## src/rtl/regfile_pkg.sv

```systemverilog
// Shared types for the register file: geometry, address/data types and the
// one-entry pending-load buffer record.
package regfile_pkg;

   localparam int NREGS = 8;
   localparam int DW    = 8;
   localparam int AW    = $clog2(NREGS);

   typedef logic [AW-1:0] reg_addr_t;
   typedef logic [DW-1:0] reg_data_t;

   typedef struct packed {
      logic      valid;
      reg_addr_t addr;
      reg_data_t data;
   } pend_entry_t;

endpackage : regfile_pkg

```

## src/rtl/regfile_wr_arb.sv

```systemverilog
// Write arbiter for reg_file. Picks the single write that commits this cycle
// (ALU result, then pending load, then a fresh load) and computes the next
// pending-buffer contents, including the drops caused by younger ALU writes.
module regfile_wr_arb
   import regfile_pkg::*;
(
   input  logic          alu_we_i,
   input  logic [AW-1:0] alu_waddr_i,
   input  logic [DW-1:0] alu_wdata_i,
   input  logic          ld_we_i,
   input  logic [AW-1:0] ld_waddr_i,
   input  logic [DW-1:0] ld_wdata_i,
   input  pend_entry_t   pend_q_i,
   output logic          wr_en_o,
   output logic [AW-1:0] wr_addr_o,
   output logic [DW-1:0] wr_data_o,
   output pend_entry_t   pend_d_o
);

   logic ld_accept;

   // A load is only accepted while the pending buffer is empty.
   assign ld_accept = ld_we_i & ~pend_q_i.valid;

   // Select the committing write and the next pending entry.
   always_comb begin
      // NOTE: every output gets a default first so no path leaves a value
      // unassigned; otherwise synthesis infers a latch to hold it.
      wr_en_o   = 1'b0;
      wr_addr_o = '0;
      wr_data_o = '0;
      pend_d_o  = pend_q_i;

      if (alu_we_i) begin
         wr_en_o   = 1'b1;
         wr_addr_o = alu_waddr_i;
         wr_data_o = alu_wdata_i;
         if (pend_q_i.valid && (pend_q_i.addr == alu_waddr_i)) begin
            // The ALU result is younger than the deferred load: discard it.
            pend_d_o.valid = 1'b0;
         end else if (ld_accept && (ld_waddr_i != alu_waddr_i)) begin
            // Port busy with the ALU: defer the load by one entry.
            pend_d_o = '{valid: 1'b1, addr: ld_waddr_i, data: ld_wdata_i};
         end
         // A same-address accepted load is simply dropped.
      end else if (pend_q_i.valid) begin
         wr_en_o        = 1'b1;
         wr_addr_o      = pend_q_i.addr;
         wr_data_o      = pend_q_i.data;
         pend_d_o.valid = 1'b0;
      end else if (ld_accept) begin
         wr_en_o   = 1'b1;
         wr_addr_o = ld_waddr_i;
         wr_data_o = ld_wdata_i;
      end
   end

endmodule : regfile_wr_arb

```

## src/rtl/reg_file.sv

```systemverilog
// 8x8-bit register file feeding the ALU operands, with an ALU write-back
// port, a load write port backed by a one-entry pending buffer, and the
// architectural zero flag. Define REGFILE_BYPASS_EN to forward the write
// committing this cycle to the read ports.
module reg_file
   import regfile_pkg::*;
(
   input  logic          clk,
   input  logic          reset,
   input  logic [AW-1:0] rs_addr,
   input  logic [AW-1:0] rt_addr,
   output logic [DW-1:0] rs_data,
   output logic [DW-1:0] rt_data,
   input  logic          alu_we,
   input  logic [AW-1:0] alu_waddr,
   input  logic [DW-1:0] alu_wdata,
   input  logic          flag_we,
   input  logic          zero_in,
   output logic          zero_flag,
   input  logic          ld_we,
   input  logic [AW-1:0] ld_waddr,
   input  logic [DW-1:0] ld_wdata,
   output logic          ld_ready,
   output logic          pend_valid
);

   reg_data_t   mem_q [NREGS];
   logic        flag_q;
   pend_entry_t pend_q;
   pend_entry_t pend_d;

   logic        wr_en;
   reg_addr_t   wr_addr;
   reg_data_t   wr_data;

   regfile_wr_arb u_wr_arb (
      .alu_we_i    (alu_we),
      .alu_waddr_i (alu_waddr),
      .alu_wdata_i (alu_wdata),
      .ld_we_i     (ld_we),
      .ld_waddr_i  (ld_waddr),
      .ld_wdata_i  (ld_wdata),
      .pend_q_i    (pend_q),
      .wr_en_o     (wr_en),
      .wr_addr_o   (wr_addr),
      .wr_data_o   (wr_data),
      .pend_d_o    (pend_d)
   );

   // Register array: cleared on reset, one write per cycle from the arbiter.
   always_ff @(posedge clk or posedge reset) begin
      if (reset) begin
         // NOTE: the array is reset because software relies on every register
         // reading 0 after reset; a RAM macro without reset would not fit here.
         for (int i = 0; i < NREGS; i++) begin
            mem_q[i] <= '0;
         end
      end else if (wr_en) begin
         // NOTE: non-blocking assignment so every flop samples pre-edge values.
         mem_q[wr_addr] <= wr_data;
      end
   end

   // Pending-load buffer; an async reset loses any deferred load.
   always_ff @(posedge clk or posedge reset) begin
      if (reset) begin
         pend_q <= '0;
      end else begin
         pend_q <= pend_d;
      end
   end

   // Zero flag: captured only on flag_we, independent of register writes.
   always_ff @(posedge clk or posedge reset) begin
      if (reset) begin
         flag_q <= 1'b0;
      end else if (flag_we) begin
         flag_q <= zero_in;
      end
   end

   // Read muxes, optionally forwarding the write committing this cycle.
   always_comb begin
      rs_data = mem_q[rs_addr];
      rt_data = mem_q[rt_addr];
`ifdef REGFILE_BYPASS_EN
      if (wr_en && (wr_addr == rs_addr)) rs_data = wr_data;
      if (wr_en && (wr_addr == rt_addr)) rt_data = wr_data;
`endif
   end

   assign zero_flag  = flag_q;
   assign pend_valid = pend_q.valid;
   assign ld_ready   = ~pend_q.valid;

   // A load presented while the buffer is full is a protocol violation.
   ld_protocol_a : assert property (@(posedge clk) disable iff (reset)
                                    !(ld_we && pend_q.valid));

endmodule : reg_file

```

## config.mk

```make
export PLATFORM = ihp-sg13g2
export DESIGN_NAME = reg_file
export DESIGN_NICKNAME = d
export VERILOG_FILES = /design/src/rtl/regfile_pkg.sv /design/src/rtl/regfile_wr_arb.sv /design/src/rtl/reg_file.sv
export SDC_FILE = /design/constraint.sdc
export NUM_CORES = 1
export LEC_CHECK = 0
export ABC_AREA = 1
export CAP_MARGIN = 25
export CORE_MARGIN = 20
export CORE_UTILIZATION = 40
export DETAILED_ROUTE_END_ITERATION = 8
export DONT_BUFFER_PORTS = 1
export SLEW_MARGIN = 15
export SYNTH_ARGS = -nofsm -noshare
export SYNTH_HDL_FRONTEND = slang
export SYNTH_SLANG_ARGS = --single-unit
```

## constraint.sdc

```tcl
create_clock -name clk -period 2.2 [get_ports clk]
set_clock_uncertainty 0.2 [all_clocks]
set_input_delay 0.11 -clock clk [delete_from_list [all_inputs] [get_ports clk]]
set_output_delay 0.11 -clock clk [all_outputs]
set_load 0.005 [all_outputs]
```

## ihp-sg13g2_excerpts/config.mk

```make
# Excerpt of ihp-sg13g2/config.mk
# The design's config.mk overrides what is set with ?=.
export DONT_USE_CELLS += \
sg13g2_lgcp_1 \
sg13g2_sighold \
sg13g2_slgcp_1 \
sg13g2_dfrbp_2
export MIN_ROUTING_LAYER    ?= Metal2
export MAX_ROUTING_LAYER    ?= Metal5
```

## ihp-sg13g2_excerpts/tech.lef

```lef
# Excerpt of ihp-sg13g2/lef/sg13g2_tech.lef
LAYER Metal2
  TYPE ROUTING ;
  DIRECTION VERTICAL ;
  PITCH 0.48 ;
  WIDTH 0.20 ;
END Metal2
LAYER Metal3
  TYPE ROUTING ;
  DIRECTION HORIZONTAL ;
  PITCH 0.42 ;
  WIDTH 0.20 ;
END Metal3
LAYER Metal4
  TYPE ROUTING ;
  DIRECTION VERTICAL ;
  PITCH 0.48 ;
  WIDTH 0.20 ;
END Metal4
LAYER Metal5
  TYPE ROUTING ;
  DIRECTION HORIZONTAL ;
  PITCH 0.42 ;
  WIDTH 0.20 ;
END Metal5
# Excerpt of ihp-sg13g2/lef/sg13g2_stdcell.lef
SITE CoreSite
  CLASS CORE ;
  SIZE 0.48 BY 3.78 ;
END CoreSite
```

## ihp-sg13g2_excerpts/setRC.tcl

```tcl
# Excerpt of ihp-sg13g2/setRC.tcl
# Resistance in kohm and capacitance in pF, per um of wire. Final timing uses extracted values instead.
set_layer_rc -layer Metal2 -resistance 2.53519E-03 -capacitance 1.69121E-04
set_layer_rc -layer Metal3 -resistance 1.54329E-03 -capacitance 1.82832E-04
set_layer_rc -layer Metal4 -resistance 6.31424E-04 -capacitance 1.66454E-04
set_layer_rc -layer Metal5 -resistance 6.84051E-04 -capacitance 8.57431E-05
set_wire_rc -signal -resistance 2.07259E-03 -capacitance 1.73072E-04
set_wire_rc -clock -resistance 2.48603E-03 -capacitance 1.44812E-04
```

## ihp-sg13g2_excerpts/cells.lib

```liberty
/* Parts of the Liberty data used for synthesis and timing (excerpt, values as in the source). It
   holds, for a selection of cell families, the type with the most instances after synthesis of the
   first run. Some cells of the worst setup path after layout of the first run are included. Some of
   that path's arcs have their delay table, with only the index points near the path's slews and
   loads. Everything else is left out. */
/* ihp-sg13g2/lib/sg13g2_stdcell_typ_1p20V_25C.lib */
library (sg13g2_stdcell_typ_1p20V_25C) {
  delay_model : table_lookup;
  capacitive_load_unit (1,pf);
  leakage_power_unit : "1pW";
  time_unit : "1ns";
  voltage_unit : "1V";
  nom_temperature : 25;
  nom_voltage : 1.2;
  operating_conditions (sg13g2_stdcell_typ_1p20V_25C) {
    process : 1;
    temperature : 25;
    voltage : 1.2;
  }
  lu_table_template (TIMING_DELAY_7x7ds1) {
    variable_1 : input_net_transition;
    variable_2 : total_output_net_capacitance;
  }
  cell (sg13g2_a21oi_1) {
    area : 9.072;
    cell_leakage_power : 114.477;
    pin (Y) {
      direction : "output";
      function : "!((A1*A2)+B1)";
      max_capacitance : 0.3;
      timing () {
        related_pin : "A1";
        timing_sense : negative_unate;
        timing_type : combinational;
        cell_fall (TIMING_DELAY_7x7ds1) {
          index_1 ("0.0966, 0.174");
          index_2 ("0.001, 0.0234");
          values ( \
            "0.0686326, 0.176287", \
            "0.0868663, 0.213236" \
          );
        }
      }
    }
    pin (A1) {
      direction : "input";
      capacitance : 0.00301392;
      rise_capacitance : 0.00298592;
      fall_capacitance : 0.00304192;
    }
    pin (A2) {
      direction : "input";
      capacitance : 0.00304949;
      rise_capacitance : 0.00309582;
      fall_capacitance : 0.00300316;
    }
    pin (B1) {
      direction : "input";
      capacitance : 0.00287829;
      rise_capacitance : 0.0029488;
      fall_capacitance : 0.00280779;
    }
  }
  cell (sg13g2_dfrbpq_1) {
    area : 48.9888;
    cell_leakage_power : 510.516;
    pin (Q) {
      direction : "output";
      function : "IQ";
      max_capacitance : 0.3;
    }
    pin (CLK) {
      direction : "input";
      capacitance : 0.00276968;
      rise_capacitance : 0.00296935;
      fall_capacitance : 0.00253673;
    }
    pin (D) {
      direction : "input";
      capacitance : 0.00141962;
      rise_capacitance : 0.00140953;
      fall_capacitance : 0.00142972;
    }
    pin (RESET_B) {
      direction : "input";
      capacitance : 0.00508666;
      rise_capacitance : 0.00509659;
      fall_capacitance : 0.00507838;
    }
    ff (IQ,IQN) {
      clear : "RESET_B'";
      clocked_on : "CLK";
      next_state : "D";
    }
  }
  cell (sg13g2_dlygate4sd3_1) {
    area : 16.3296;
    pin (X) {
      direction : "output";
      function : "A";
      max_capacitance : 0.3;
      timing () {
        related_pin : "A";
        timing_sense : positive_unate;
        timing_type : combinational;
        cell_rise (TIMING_DELAY_7x7ds1) {
          index_1 ("0.174, 0.3294");
          index_2 ("0.001, 0.0234");
          values ( \
            "0.415674, 0.493533", \
            "0.461351, 0.539393" \
          );
        }
      }
    }
    pin (A) {
      direction : "input";
      capacitance : 0.00150175;
      rise_capacitance : 0.00148316;
      fall_capacitance : 0.00152035;
    }
  }
  cell (sg13g2_inv_1) {
    area : 5.4432;
    cell_leakage_power : 63.0032;
    pin (Y) {
      direction : "output";
      function : "!(A)";
      max_capacitance : 0.3;
    }
    pin (A) {
      direction : "input";
      capacitance : 0.00286745;
      rise_capacitance : 0.0029192;
      fall_capacitance : 0.00281571;
    }
  }
  cell (sg13g2_nand2_1) {
    area : 7.2576;
    cell_leakage_power : 81.2456;
    pin (Y) {
      direction : "output";
      function : "!(A*B)";
      max_capacitance : 0.3;
    }
    pin (A) {
      direction : "input";
      capacitance : 0.00288593;
      rise_capacitance : 0.00292764;
      fall_capacitance : 0.00284422;
    }
    pin (B) {
      direction : "input";
      capacitance : 0.00297812;
      rise_capacitance : 0.00309603;
      fall_capacitance : 0.0028602;
    }
  }
  cell (sg13g2_nand3_1) {
    area : 9.072;
    pin (Y) {
      direction : "output";
      function : "!(A*B*C)";
      max_capacitance : 0.3;
      timing () {
        related_pin : "A";
        timing_sense : negative_unate;
        timing_type : combinational;
        cell_fall (TIMING_DELAY_7x7ds1) {
          index_1 ("0.0186, 0.0966");
          index_2 ("0.001, 0.0234");
          values ( \
            "0.0439296, 0.180243", \
            "0.0694206, 0.217081" \
          );
        }
      }
    }
    pin (A) {
      direction : "input";
      capacitance : 0.00287977;
      rise_capacitance : 0.00291574;
      fall_capacitance : 0.0028438;
    }
    pin (B) {
      direction : "input";
      capacitance : 0.00300949;
      rise_capacitance : 0.00311491;
      fall_capacitance : 0.00290407;
    }
    pin (C) {
      direction : "input";
      capacitance : 0.00297917;
      rise_capacitance : 0.00310025;
      fall_capacitance : 0.00285809;
    }
  }
  cell (sg13g2_nor2_2) {
    area : 10.8864;
    pin (Y) {
      direction : "output";
      function : "!(A+B)";
      max_capacitance : 0.3;
      timing () {
        related_pin : "A";
        timing_sense : negative_unate;
        timing_type : combinational;
        cell_rise (TIMING_DELAY_7x7ds1) {
          index_1 ("0.0966, 0.174, 0.3294");
          index_2 ("0.039, 0.0648");
          values ( \
            "0.183051, 0.258155", \
            "0.209575, 0.286174", \
            "0.254663, 0.338018" \
          );
        }
      }
    }
    pin (A) {
      direction : "input";
      capacitance : 0.00580332;
      rise_capacitance : 0.0057576;
      fall_capacitance : 0.00584904;
    }
    pin (B) {
      direction : "input";
      capacitance : 0.00560432;
      rise_capacitance : 0.00575112;
      fall_capacitance : 0.00545751;
    }
  }
  cell (sg13g2_o21ai_1) {
    area : 9.072;
    cell_leakage_power : 126.64;
    pin (Y) {
      direction : "output";
      function : "!((A1+A2)*B1)";
      max_capacitance : 0.3;
    }
    pin (A1) {
      direction : "input";
      capacitance : 0.00337155;
      rise_capacitance : 0.00346418;
      fall_capacitance : 0.00327892;
    }
    pin (A2) {
      direction : "input";
      capacitance : 0.0033406;
      rise_capacitance : 0.00352754;
      fall_capacitance : 0.00315366;
    }
    pin (B1) {
      direction : "input";
      capacitance : 0.00320963;
      rise_capacitance : 0.00329962;
      fall_capacitance : 0.00311964;
    }
  }
}
```

# [After elaboration in Yosys (flattened, before gate mapping)]
# Index checks and enable logic that the tools add are counted.
[totals] out_inout_bits=19 word_cells=50 register_bits=77 in_bits=34
[op_classes] mux=21 reduce_logical=4 eq_ne=3 magnitude_cmp=4 bitwise_logic=6
[op_table] op="$bwmux 64" n=1
[op_table] op="$mux 8" n=8
[op_table] op="$bmux 8 s3" n=2
[op_table] op="$demux 8 s3" n=1
[op_table] op="$ge 4x4->1 const B" n=3
[op_table] op="$mux 12" n=1
[op_table] op="$not 3->4" n=3
[op_table] op="$mux 3" n=3
[op_table] op="$mux 1" n=5
[op_table] op="$lt 4x1->1 const B" n=1
[op_table] op="$eq 3x3->1" n=1
[op_table] op="$logic_and 1x1->1" n=3
[op_table] op="$ne 3x1->1 const B" n=1
[op_table] op="$ne 3x3->1" n=1
[op_table] op="$reduce_and 3->1" n=1
[op_table] op="$not 1->1" n=2
[op_table] op="$and 1x1->1" n=1

# [Depth between registers and ports, before layout]
# Gate-level depths: netlist of the first run.
[logic_depth] word_depth=11 mapped_depth=10 depth_no_buf=8

# [Modules after synthesis]
# From an unflattened synthesis of the first run, not the netlist that was laid out.
[hier_totals] cells_unflattened=704 area_unflattened_um2=8890.1
[modules_own_cells] module="reg_file" seq_area_each_um2=3772.1 n_inst=1 area_per_inst_um2=8016.0 cells_per_inst=614
[modules_own_cells] module="regfile_wr_arb" seq_area_each_um2=0.0 n_inst=1 area_per_inst_um2=874.1 cells_per_inst=90

# [Worst setup path before layout of the first run]
# OpenSTA, ideal clock, no wires.
[synth_timing] path_type="register to register" startpoint="reg pend_q (netlist bit pend_valid)" endpoint="reg mem_q[48] (netlist name)" synth_period_minus_slack_ps=1217 t_required_ps=1880 setup_time_ps=120 t_arrival_ps=897 setup_slack_ps=983 n_path_buf=3 path_stages_with_launch=10 path_cell_list="dfrbpq_1 > buf_16 > inv_8 > nand3_1 > a21oi_1 > buf_4 > nand3_1 > buf_2 > nand2_1 > nand2_1"
[synth_between] elab_chain_len=11 word_cells_on_any_way=18 classes_between="order compare (2); mux (12); bitwise (3); reduce/logical (1)"
[synth_rtl] item="from (decl)" line="reg_file.sv:29" rtl="pend_entry_t pend_q;"
[synth_rtl] item="from (signal assigned)" line="reg_file.sv:69" rtl="pend_q <= pend_d;"
[synth_rtl] item="$not 1->1 *"
[synth_rtl] item="named net ld_ready" line="reg_file.sv:23" rtl="output logic ld_ready,"
[synth_rtl] item="$and 1x1->1 *" line="regfile_wr_arb.sv:23" rtl="assign ld_accept = ld_we_i & ~pend_q_i.valid;"
[synth_rtl] item="$mux 3" line="regfile_wr_arb.sv:51" rtl="end else if (ld_accept) begin"
[synth_rtl] item="$mux 3" line="regfile_wr_arb.sv:46" rtl="end else if (pend_q_i.valid) begin"
[synth_rtl] item="$mux 3" line="regfile_wr_arb.sv:34" rtl="if (alu_we_i) begin"
[synth_rtl] item="$not 3->4 (not written as such)" line="reg_file.sv:60" rtl="mem_q[wr_addr] <= wr_data;"
[synth_rtl] item="$ge 4x4->1 (not written as such) / $lt 4x1->1 (equally long branches)" line="reg_file.sv:60"
[synth_rtl] item="$logic_and 1x1->1 (not written as such)" line="reg_file.sv:60"
[synth_rtl] item="$mux 8 (not written as such)" line="reg_file.sv:60"
[synth_rtl] item="$demux 8 s3" line="reg_file.sv:60"
[synth_rtl] item="$bwmux 64" line="reg_file.sv:60"
[synth_rtl] item="to (signal, indexed assignment)" line="reg_file.sv:60"
[synth_rtl] item="to (decl)" line="reg_file.sv:27" rtl="reg_data_t mem_q [NREGS];"
# The timed path passes the listed nets; every way through them passes the cells marked *.
# A chain may end at the register's enable or synchronous reset.

# [Final worst setup path of the first run]
[layout_timing] startpoint="reg pend_q (netlist bit pend_valid)" endpoint="reg mem_q[62] (netlist name)"
[layout_between] elab_chain_len=11 word_cells_on_any_way=18 classes_between="order compare (2); mux (12); bitwise (3); reduce/logical (1)"
[layout_rtl] item="$not 1->1" line="regfile_wr_arb.sv:23"
[layout_rtl] item="$and 1x1->1" line="regfile_wr_arb.sv:23"
[layout_rtl] item="$mux 3" line="regfile_wr_arb.sv:51"
[layout_rtl] item="$mux 3" line="regfile_wr_arb.sv:46"
[layout_rtl] item="$mux 3" line="regfile_wr_arb.sv:34"
[layout_rtl] item="$not 3->4 (not written as such)" line="reg_file.sv:60"
[layout_rtl] item="$ge 4x4->1 (not written as such) / $lt 4x1->1 (equally long branches)" line="reg_file.sv:60"
[layout_rtl] item="$logic_and 1x1->1 (not written as such)" line="reg_file.sv:60"
[layout_rtl] item="$mux 8 (not written as such)" line="reg_file.sv:60"
[layout_rtl] item="$demux 8 s3" line="reg_file.sv:60"
[layout_rtl] item="$bwmux 64" line="reg_file.sv:60"
# Several ways; a longest one is shown, not always the timed one.

# [Use of the excerpt's cells after synthesis of the first run]
[synth_cell_usage] cell="nand2_1" n=180 total_area_um2=1306.4
[synth_cell_usage] cell="nand3_1" n=79 total_area_um2=716.7
[synth_cell_usage] cell="dfrbpq_1" n=77 total_area_um2=3772.1
[synth_cell_usage] cell="a21oi_1" n=63 total_area_um2=571.5
[synth_cell_usage] cell="o21ai_1" n=48 total_area_um2=435.5
[synth_cell_usage] cell="inv_1" n=47 total_area_um2=255.8
[synth_cell_usage] cell="nor2_2" n=2 total_area_um2=21.8
[synth_cell_usage] cell="other types (17)" n=158 total_area_um2=1665.9
[synth_cell_usage] cell="total" n=654 total_area_um2=8745.7

# [Cell delays on the worst setup path of the routed design of the first run]
# Loads are pin plus wire capacitance. Wire resistance can move a delay away from a plain table lookup.
[layout_path_start] path_type="register to register" launch_clk_at_ns=0.2934
[layout_arcs] cell="dfrbpq_1" pins="CLK to Q" edge_in_out="rise to fall" wire_delay_in_ns=0.0000 in_slew_ns=0.0281 output_load_pF=0.0453 cell_delay_ns=0.2618 out_arrival_ns=0.5552
[layout_arcs] cell="a21oi_1" pins="A2 to Y" edge_in_out="fall to rise" wire_delay_in_ns=0.0007 in_slew_ns=0.1436 output_load_pF=0.0080 cell_delay_ns=0.1384 out_arrival_ns=0.6944
[layout_arcs] cell="a21oi_1" pins="A1 to Y" edge_in_out="rise to fall" wire_delay_in_ns=0.0000 in_slew_ns=0.0994 output_load_pF=0.0145 cell_delay_ns=0.1345 out_arrival_ns=0.8290
[layout_arcs] cell="nor2_2" pins="A to Y" edge_in_out="fall to rise" wire_delay_in_ns=0.0002 in_slew_ns=0.1086 output_load_pF=0.0445 cell_delay_ns=0.2026 out_arrival_ns=1.0318
[layout_arcs] cell="dlygate4sd3_1" pins="A to X" edge_in_out="rise to rise" wire_delay_in_ns=0.0010 in_slew_ns=0.1981 output_load_pF=0.0117 cell_delay_ns=0.4597 out_arrival_ns=1.4925
[layout_arcs] cell="nand3_1" pins="A to Y" edge_in_out="rise to fall" wire_delay_in_ns=0.0002 in_slew_ns=0.0662 output_load_pF=0.0059 cell_delay_ns=0.0908 out_arrival_ns=1.5835
[layout_arcs] cell="dlygate4sd3_1" pins="A to X" edge_in_out="fall to fall" wire_delay_in_ns=0.0001 in_slew_ns=0.0860 output_load_pF=0.0060 cell_delay_ns=0.4137 out_arrival_ns=1.9972
[layout_arcs] cell="nand2_1" pins="B to Y" edge_in_out="fall to rise" wire_delay_in_ns=0.0001 in_slew_ns=0.0452 output_load_pF=0.0018 cell_delay_ns=0.0376 out_arrival_ns=2.0349
[layout_capture] t_arrival_ns=2.0349 t_required_ns=2.1752 setup_slack_ns=0.1403

==> impl_metrics.json, run 1 <==
{
  "maxCapViolations": 0,
  "multi_input_comb_area_sq_um": 4097,
  "clockRootBuffer": "buf_8",
  "finalHoldViolations": 0,
  "holdWs_ps": 9.180,
  "tightestPinTransition_ps": 452.9,
  "drtAntennaViolNets": 0,
  "end_kind": "register",
  "failed_checks": "fanout limit",
  "peakVddDrop_uv": 11640,
  "initial_utilization": 0.4133,
  "grt_max_degree": 42,
  "cts_tree": "built",
  "detail_route.iter0.violations": 243,
  "first_pass_iters": 5,
  "synth_top_area_share": 0.4313,
  "setup_violations": 0,
  "cp.arrival_ps": 2030,
  "cp-start-kind": "register",
  "post_drt_wl_per_cell_um": 29.26,
  "vias": 4641,
  "cts_buffer_depth": 2,
  "crit_fanout": 7,
  "hp-class": "input port to register",
  "synth_area_sq_um": 8747,
  "holdPathStages": 4,
  "dp_slack_ps": 521.4,
  "cts.sinks": 77,
  "core_area_sq_um": 21170,
  "p_per_area_nw_per_um2": 529.2,
  "final_area_sq_um": 9702,
  "die_h_um": 187.9,
  "drv_fanout": 1,
  "synth_cell_types": 24,
  "io_pins": 53,
  "maxSlewViolCount": 0,
  "finalSetupTns_ps": 0,
  "ys_top_cells_by_area": "dfrbpq_1 (43%), nand2_1 (15%), nand3_1 (8.2%), a21oi_1 (6.5%), o21ai_1 (5.0%)",
  "gp_congestion": 0.5449,
  "hpwl_um": 15060,
  "cp.required_ps": 2180,
  "gr-total-overflow": 0,
  "postCtsSetupRepairBufs": 0,
  "setup_slack_ps": 140.3,
  "p_leak_nw": 773.1,
  "cts.htree.levels": 4,
  "detail_route.vias_per_cell": 6.668,
  "postSynthCellCount": 654,
  "syn_avg_cell_area_sq_um": 13.37,
  "post_cts_resized": 0,
  "chipWidth_um": 187.9,
  "num_antenna_cells": 0,
  "antenna_found_initial": 0,
  "max_freq_mhz": 485.5,
  "grt_pass1_vias": 4402,
  "synth_warnings": 1,
  "synth_fp_nets": 688,
  "clock_latency_ps": 290,
  "slew_headroom": 0.8194,
  "rsz0062_at_grt": "false",
  "drc_errors": 0,
  "r2r_cells": 7,
  "path_class": "register to register",
  "fillers": 1274,
  "ff_latch_area_sq_um": 3772,
  "final_layout_size_suffix_gt1_frac": 0.04741,
  "synthToLayoutAreaGrowth_pct": 10.91,
  "finalCritPeriodShare": 0.9362,
  "tap_cells": 0,
  "placed_cell_area_sq_um": 8528,
  "status": "finished with violations",
  "yosysTopAreaCell": "dfrbpq_1",
  "floorplan.rows": 38,
  "routed_wl_um": 20360,
  "clkTransAtPathRegs_ps": 30,
  "nets": 729,
  "die_area_sq_um": 35300,
  "synth_seq_cells": 77,
  "seq_area_frac_synth": 0.4313,
  "fin_crit_ps": 2060,
  "cts_buffers": 17,
  "grt_util_all_layers": 0.07817,
  "grt_pass1_wl_um": 31480,
  "io_buffer_count": 0
}
[sequential cells by signal (all words and copies together), names as in the netlist]
| register | flops |
|---|---|
| mem_q | 64 |
| pend_q | 11 |
| pend_valid | 1 |
| zero_flag | 1 |
[synth_stat cells]
master	n
nor2_1	9
buf_8	6
nand2_2	7
a21oi_1	63
nor2b_2	1
buf_16	1
a22oi_1	40
inv_4	1
nand3_1	79
dfrbpq_1	77
nor2_2	2
xnor2_1	5
inv_1	47
inv_8	1
nand2b_1	17
nor2b_1	19
nand2_1	180
nor3_1	1
buf_2	16
buf_1	26
o21ai_1	48
buf_4	5
mux2_1	1
nand2b_2	2
[per-layer routing]
| metal | wire length (um) | track usage |
|---|---|---|
| Metal3 | 8877 | 0.1178 |
| Metal4 | 1109 | 0.001886 |
| Metal2 | 10380 | 0.2031 |
| Metal5 | 0 | 0 |
[cells in the final DEF, fill, tap and decap left out, drive strengths merged, types with 19 or more instances in the layout]
cell type    Yosys  routed
nand2b          19      19
nand2          187     187
dfrbpq          77      77
a21oi           63      63
dlygate4sd3      0      25
buf             54      68
o21ai           48      48
nor2b           20      20
nand3           79      79
inv             49      52
a22oi           40      40
[area by class of cell]
cell class / instances / area share
timing repair buffer: 76 / 0.08061
clock inverter: 3 / 0.001683
multi-input combinational: 474 / 0.4223
sequential: 77 / 0.3888
clock buffer: 17 / 0.07724
inverter: 49 / 0.02936
[power by group]
part           switching (mW)  internal [mW]
Clock                   0.475           1.09
Sequential              0.204           2.50
Combinational           0.519          0.344
[repair_timing]
item                                   4_1_cts  5_1_grt
hold buffers                                25        0
setup endpoints to repair                    0        0
endpoints found under the hold margin       20        0
[critical path, stage by stage, from the launching register on]
cell	delay, ps
dfrbpq_1	260
a21oi_1	140
a21oi_1	130
nor2_2	200
dlygate4sd3_1	460
nand3_1	90
dlygate4sd3_1	410
nand2_1	40
[through the flow]
| step | total power [mW] | utilization | cells |
|---|---|---|---|
| 4_1_cts | 5.146 | 0.4583 | 696 |
| 6_report | 5.134 | 0.4583 | 696 |
| 3_3_place_gp | 3.500 | 0.4029 | 651 |
| 3_5_place_dp | 3.535 | 0.4029 | 651 |
| 5_1_grt | 5.355 | 0.4583 | 696 |
| 2_1_floorplan | 3.319 | - | 654 |
[worst paths after layout]
| path | from | to | slack (ps) |
|---|---|---|---|
| setup / recovery | pend_valid$_DFFE_PP0P_ | mem_q[62]$_DFFE_PP0P_ | 140 |
| hold / removal | alu_we | mem_q[50]$_DFFE_PP0P_ | 9 |
| max in group asynchronous | reset | mem_q[32]$_DFFE_PP0P_ | 1180 |
| min in group asynchronous | reset | mem_q[18]$_DFFE_PP0P_ | 100 |
| hold reg to reg | mem_q[26]$_DFFE_PP0P_ | mem_q[26]$_DFFE_PP0P_ | 90 |
| setup reg to reg | pend_valid$_DFFE_PP0P_ | mem_q[62]$_DFFE_PP0P_ | 140 |
[kinds of logic after synthesis]
kind of cell    after synthesis  share of synthesized area
compound gates              151                     0.1648
mux                           1                   0.002075
simple gates                317                     0.2931
buf+inv                     103                     0.1004
xor+xnor                      5                   0.008298
flops                        77                     0.4313
No activity file was read; power rests on OpenSTA's default activity.
==> inputs of run 2 (changes only) <==
clock period = 1.9 ns   (was 2.2 ns; I/O delays follow)
==> impl_metrics.json, run 2 (synthesis results as in run 1) <==
{
  "status": "finished with violations",
  "failed_checks": "fanout limit",
  "io_buffer_count": 0,
  "cts.sinks": 77,
  "setup_violations": 0,
  "clockRootBuffer": "buf_8",
  "detail_route.iter0.violations": 324,
  "p_leak_nw": 766.0,
  "cp.required_ps": 1890,
  "path_class": "register to register",
  "fin_crit_ps": 1740,
  "final_layout_size_suffix_gt1_frac": 0.04721,
  "synthToLayoutAreaGrowth_pct": 11.45,
  "chipWidth_um": 187.9,
  "num_antenna_cells": 0,
  "hpwl_um": 14680,
  "crit_fanout": 8,
  "die_area_sq_um": 35300,
  "cts_buffers": 17,
  "largest_register_ffs": 64,
  "mostFrequentLayoutCell": "nand2_1",
  "io_pins": 53,
  "reg_top3": "mem_q: 64 flops, pend_q: 11 flops",
  "rrSetupSlack_ps": 160,
  "cts_buffer_depth": 2,
  "holdPathEnd": "mem_q[45]$_DFFE_PP0P_",
  "worstReg2RegEnd": "pend_q[9]$_DFFE_PP0P_",
  "finalSetupTns_ps": 0,
  "drv_fanout": 1,
  "setup_slack_ps": 159.8,
  "vias": 4645,
  "hp-class": "input port to register",
  "nets": 732,
  "r2r_cells": 6,
  "holdPathStages": 4,
  "maxSlewViolCount": 0,
  "top_register": "mem_q",
  "clock_latency_ps": 300,
  "cp.arrival_ps": 1730,
  "finalCritPeriodShare": 0.9159,
  "grt_pass1_vias": 4582,
  "drc_errors": 0,
  "dp_cells": 653,
  "hold_path.startpoint": "alu_we",
  "floorplan.rows": 38,
  "detail_route.vias_per_cell": 6.645,
  "first_pass_iters": 4,
  "end_kind": "register",
  "cts.htree.levels": 4,
  "tap_cells": 0,
  "antenna_found_initial": 0,
  "core_area_sq_um": 21170,
  "post_drt_wl_per_cell_um": 28.40,
  "finalHoldViolations": 0,
  "p_per_area_nw_per_um2": 608.9,
  "tightestPinTransition_ps": 460.9,
  "grt_max_degree": 42,
  "die_h_um": 187.9,
  "wl_metal2_um": 9745,
  "final_cells": 699,
  "wl_metal4_um": 920,
  "cts_tree": "built",
  "grt_pass1_wl_um": 30960,
  "gp_congestion": 0.5409,
  "clkTransAtPathRegs_ps": 30,
  "initial_utilization": 0.4133,
  "max_freq_mhz": 574.7,
  "drtAntennaViolNets": 0,
  "grt_util_all_layers": 0.07677,
  "metal3_length_um": 9167,
  "total_power_mw": 5.936,
  "r2r_start": "pend_valid$_DFFE_PP0P_",
  "cp-start-kind": "register",
  "holdWs_ps": 6.125,
  "most-common-layout-cells": "nand2_1 (180), nand3_1 (79), dfrbpq_1 (77)",
  "dp_slack_ps": 241.0,
  "gr-total-overflow": 0,
  "maxCapViolations": 0,
  "routed_wl_um": 19850,
  "postCtsSetupRepairBufs": 0,
  "slew_headroom": 0.8162,
  "rsz0062_at_grt": "false",
  "peakVddDrop_uv": 6730
}
==> run 2: changes by cell type in the layout (fill, tap and decap cells not counted), sizes merged <==
| cell | delta |
|---|---|
| dlygate4sd3 | +1 |
| buf | +2 |
==> run 2: critical path, stage by stage, from the launching register on <==
cell and delay (ps):
dfrbpq_1 250, nor2b_2 190, nor2b_2 230, buf_1 190, nand3_1 120, dlygate4sd3_1 410
nand2_1 40
==> run 2: final cells by class <==
class	instances	area [sq um]
fillers	1284	11420
multi-input cells	474	4101
flip-flops and latches	77	3772
repair buffers	79	825.6
clock buffers	17	749.3
inverters	49	284.9
clock inverters	3	16.33
==> run 2: power by group <==
part	internal, mW	switching (mW)
Clock	1.26	0.549
Sequential	2.90	0.231
Combinational	0.406	0.591
==> run 2: worst max-delay path by stage <==
stage / from / end / slack (ps) / depth (start not counted)
after detailed placement: pend_valid$_DFFE_PP0P_ / mem_q[47]$_DFFE_PP0P_ / 240 / 8
final: pend_valid$_DFFE_PP0P_ / pend_q[9]$_DFFE_PP0P_ / 160 / 6
after global routing: pend_valid$_DFFE_PP0P_ / pend_q[9]$_DFFE_PP0P_ / 60 / 6
after global placement: pend_valid$_DFFE_PP0P_ / mem_q[47]$_DFFE_PP0P_ / 330 / 8
after CTS: pend_valid$_DFFE_PP0P_ / pend_q[10]$_DFFE_PP0P_ / 40 / 6
after floorplan: reset / mem_q[0]$_DFFE_PP0P_ / 60 / 1
==> run 2: metal layers <==
| metal | up-vias | share of wire | GRT usage |
|---|---|---|---|
| Metal5 | - | 0.00081 | 0 |
| Metal4 | 2 | 0.046 | 0.0005028 |
| Metal3 | 151 | 0.46 | 0.1262 |
| Metal2 | 2178 | 0.49 | 0.1872 |
| Metal1 | 2314 | - | - |
==> run 2: what timing repair did <==
item	CTS	global route
gates resized for setup	0	1
setup endpoints to repair	0	5
hold endpoints to repair	23	0
hold buffers	26	0
==> run 2: stage by stage <==
step | area [sq um] | utilization
6_report | 9749 | 0.4606
3_3_place_gp | 8555 | 0.4042
4_1_cts | 9745 | 0.4604
3_5_place_dp | 8555 | 0.4042
5_1_grt | 9749 | 0.4606
2_1_floorplan | 8747 | -
==> inputs of run 3 (changes only) <==
CTS_BUF_LIST = sg13g2_buf_2   (was default)
SLEW_MARGIN = default   (was 15)
==> impl_metrics.json, run 3 (synthesis results as in run 1) <==
{
  "cp-start-kind": "input port",
  "drv_fanout": 1,
  "vias": 4693,
  "finalSetupTns_ps": -24.21,
  "cts_buffer_depth": 2,
  "gp_congestion": 0.5409,
  "cpPeakStageDelay_ps": 420,
  "setup_slack_ps": -24.21,
  "mostFrequentLayoutCell": "nand2_1",
  "clkTransAtPathRegs_ps": 70,
  "routed_wl_um": 20090,
  "top_register": "mem_q",
  "antenna_found_initial": 0,
  "largest_register_ffs": 64,
  "core_area_sq_um": 21170,
  "die_h_um": 187.9,
  "holdPathStages": 5,
  "multi_input_comb_area_sq_um": 4101,
  "r2r_start": "pend_valid$_DFFE_PP0P_",
  "ff_latch_area_sq_um": 3772,
  "grt_pass1_wl_um": 31050,
  "clockRootBuffer": "buf_2",
  "io_pins": 53,
  "post_drt_wl_per_cell_um": 28.38,
  "floorplan.rows": 38,
  "most-common-layout-cells": "nand2_1 (180), nand3_1 (79), dfrbpq_1 (77)",
  "failed_checks": "hold timing, fanout limit, setup timing",
  "slowest_stage": "dlygate4sd3_1",
  "maxCapViolations": 0,
  "grt_max_degree": 42,
  "hpwl_um": 14680,
  "fin_crit_ps": 1924,
  "cp.required_ps": 1920,
  "status": "finished with violations",
  "holdWs_ps": -7.415,
  "dp_cells": 653,
  "maxSlewViolCount": 0,
  "cts_buffers": 17,
  "detail_route.vias_per_cell": 6.629,
  "synthToLayoutAreaGrowth_pct": 6.244,
  "hp-class": "input port to register",
  "drc_errors": 0,
  "clock_latency_ps": 330,
  "io_buffer_count": 0,
  "hold_path.startpoint": "alu_wdata[3]",
  "path_class": "input port to register",
  "tap_cells": 0,
  "detail_route.iter0.violations": 360,
  "cts_tree": "built",
  "rrSetupSlack_ps": 150,
  "final_cells": 708,
  "path_common_cell": "dlygate4sd3_1",
  "drtAntennaViolNets": 0,
  "reg_top3": "mem_q: 64 flops, pend_q: 11 flops",
  "final_layout_size_suffix_gt1_frac": 0.04802,
  "cp.arrival_ps": 1950,
  "grt_pass1_vias": 4582,
  "grt_util_all_layers": 0.07609,
  "nets": 741,
  "finalCritPeriodShare": 1.013,
  "cts.htree.levels": 4,
  "r2r_cells": 7,
  "initial_utilization": 0.4133,
  "end_kind": "register",
  "fillers": 1319,
  "holdPathEnd": "mem_q[27]$_DFFE_PP0P_",
  "finalHoldViolations": 2,
  "p_leak_nw": 778.1,
  "path_cells": "dlygate4sd3_1 > xnor2_1 > nor2b_1 > dlygate4sd3_1 > nor2b_2 > buf_2 > nand3_1 > dlygate4sd3_1 > nand2_1",
  "crit_fanout": 8,
  "num_antenna_cells": 0,
  "p_per_area_nw_per_um2": 502.3,
  "tightestPinTransition_ps": 475.5,
  "cts.sinks": 77,
  "die_area_sq_um": 35300,
  "max_freq_mhz": 519.7,
  "worstReg2RegEnd": "mem_q[62]$_DFFE_PP0P_",
  "peakVddDrop_uv": 4408,
  "setup_violations": 1,
  "gr-total-overflow": 0,
  "slew_headroom": 0.8104,
  "chipWidth_um": 187.9,
  "first_pass_iters": 4
}
run 3: cell types whose count changed in the layout (fill, tap and decap cells not counted), sizes merged:
| cell | previous run | this run |
|---|---|---|
| buf | 70 | 71 |
| dlygate4sd3 | 26 | 34 |
run 3: layer usage:
layer   track usage  up-vias  routed length [um]
Metal1            -     2334                   -
Metal3       0.1244      135                9342
Metal4     0.001257        2                 846
Metal2       0.1857     2222                9881
Metal5            0        -                  19
run 3: power breakdown:
group          internal (mW)  switching, mW
sequential              2.87          0.229
clock                  0.179          0.371
combinational          0.417          0.599
run 3: final cells by class:
type / instances / area share
clock inverters: 3 / 0.001757
repair buffers: 88 / 0.1039
inverters: 49 / 0.03065
flip-flops and latches: 77 / 0.4059
multi-input cells: 474 / 0.4412
clock buffers: 17 / 0.01660
run 3: worst max path at each step:
| stage | cells past startpoint | from | slack [ps] | endpoint |
|---|---|---|---|---|
| 6_report | 9 | ld_waddr[1] | -20 | pend_q[7]$_DFFE_PP0P_ |
| 5_1_grt | 9 | ld_waddr[1] | -20 | pend_q[7]$_DFFE_PP0P_ |
| 2_1_floorplan | 1 | reset | 60 | mem_q[0]$_DFFE_PP0P_ |
| 3_5_place_dp | 8 | pend_valid$_DFFE_PP0P_ | 240 | mem_q[47]$_DFFE_PP0P_ |
| 3_3_place_gp | 8 | pend_valid$_DFFE_PP0P_ | 330 | mem_q[47]$_DFFE_PP0P_ |
| 4_1_cts | 6 | pend_valid$_DFFE_PP0P_ | 30 | pend_q[10]$_DFFE_PP0P_ |
run 3: what timing repair did:
| action | CTS | global route |
|---|---|---|
| hold buffers | 31 | 3 |
| setup buffers | 0 | 0 |
| resized for setup | 0 | 2 |
| hold endpoints to repair | 70 | 7 |
| setup endpoints to repair | 0 | 5 |
run 3: through the flow:
stage / power (mW) / util / area, sq um / worst slack, ps
after floorplan: 3.843 / - / 8747 / 59.27
after global placement: 4.046 / 0.4042 / 8555 / 325.7
after detailed placement: 4.083 / 0.4042 / 8555 / 241.0
after CTS: 4.668 / 0.4361 / 9232 / 26.34
after global routing: 4.902 / 0.4391 / 9293 / -17.91
final: 4.668 / 0.4391 / 9293 / -24.21
run 3: critical path: cells and delay by family:
kind / cells / cell delay, ps
buf+inv: 4 / 1380
xor+xnor: 1 / 120
simple gates: 4 / 350
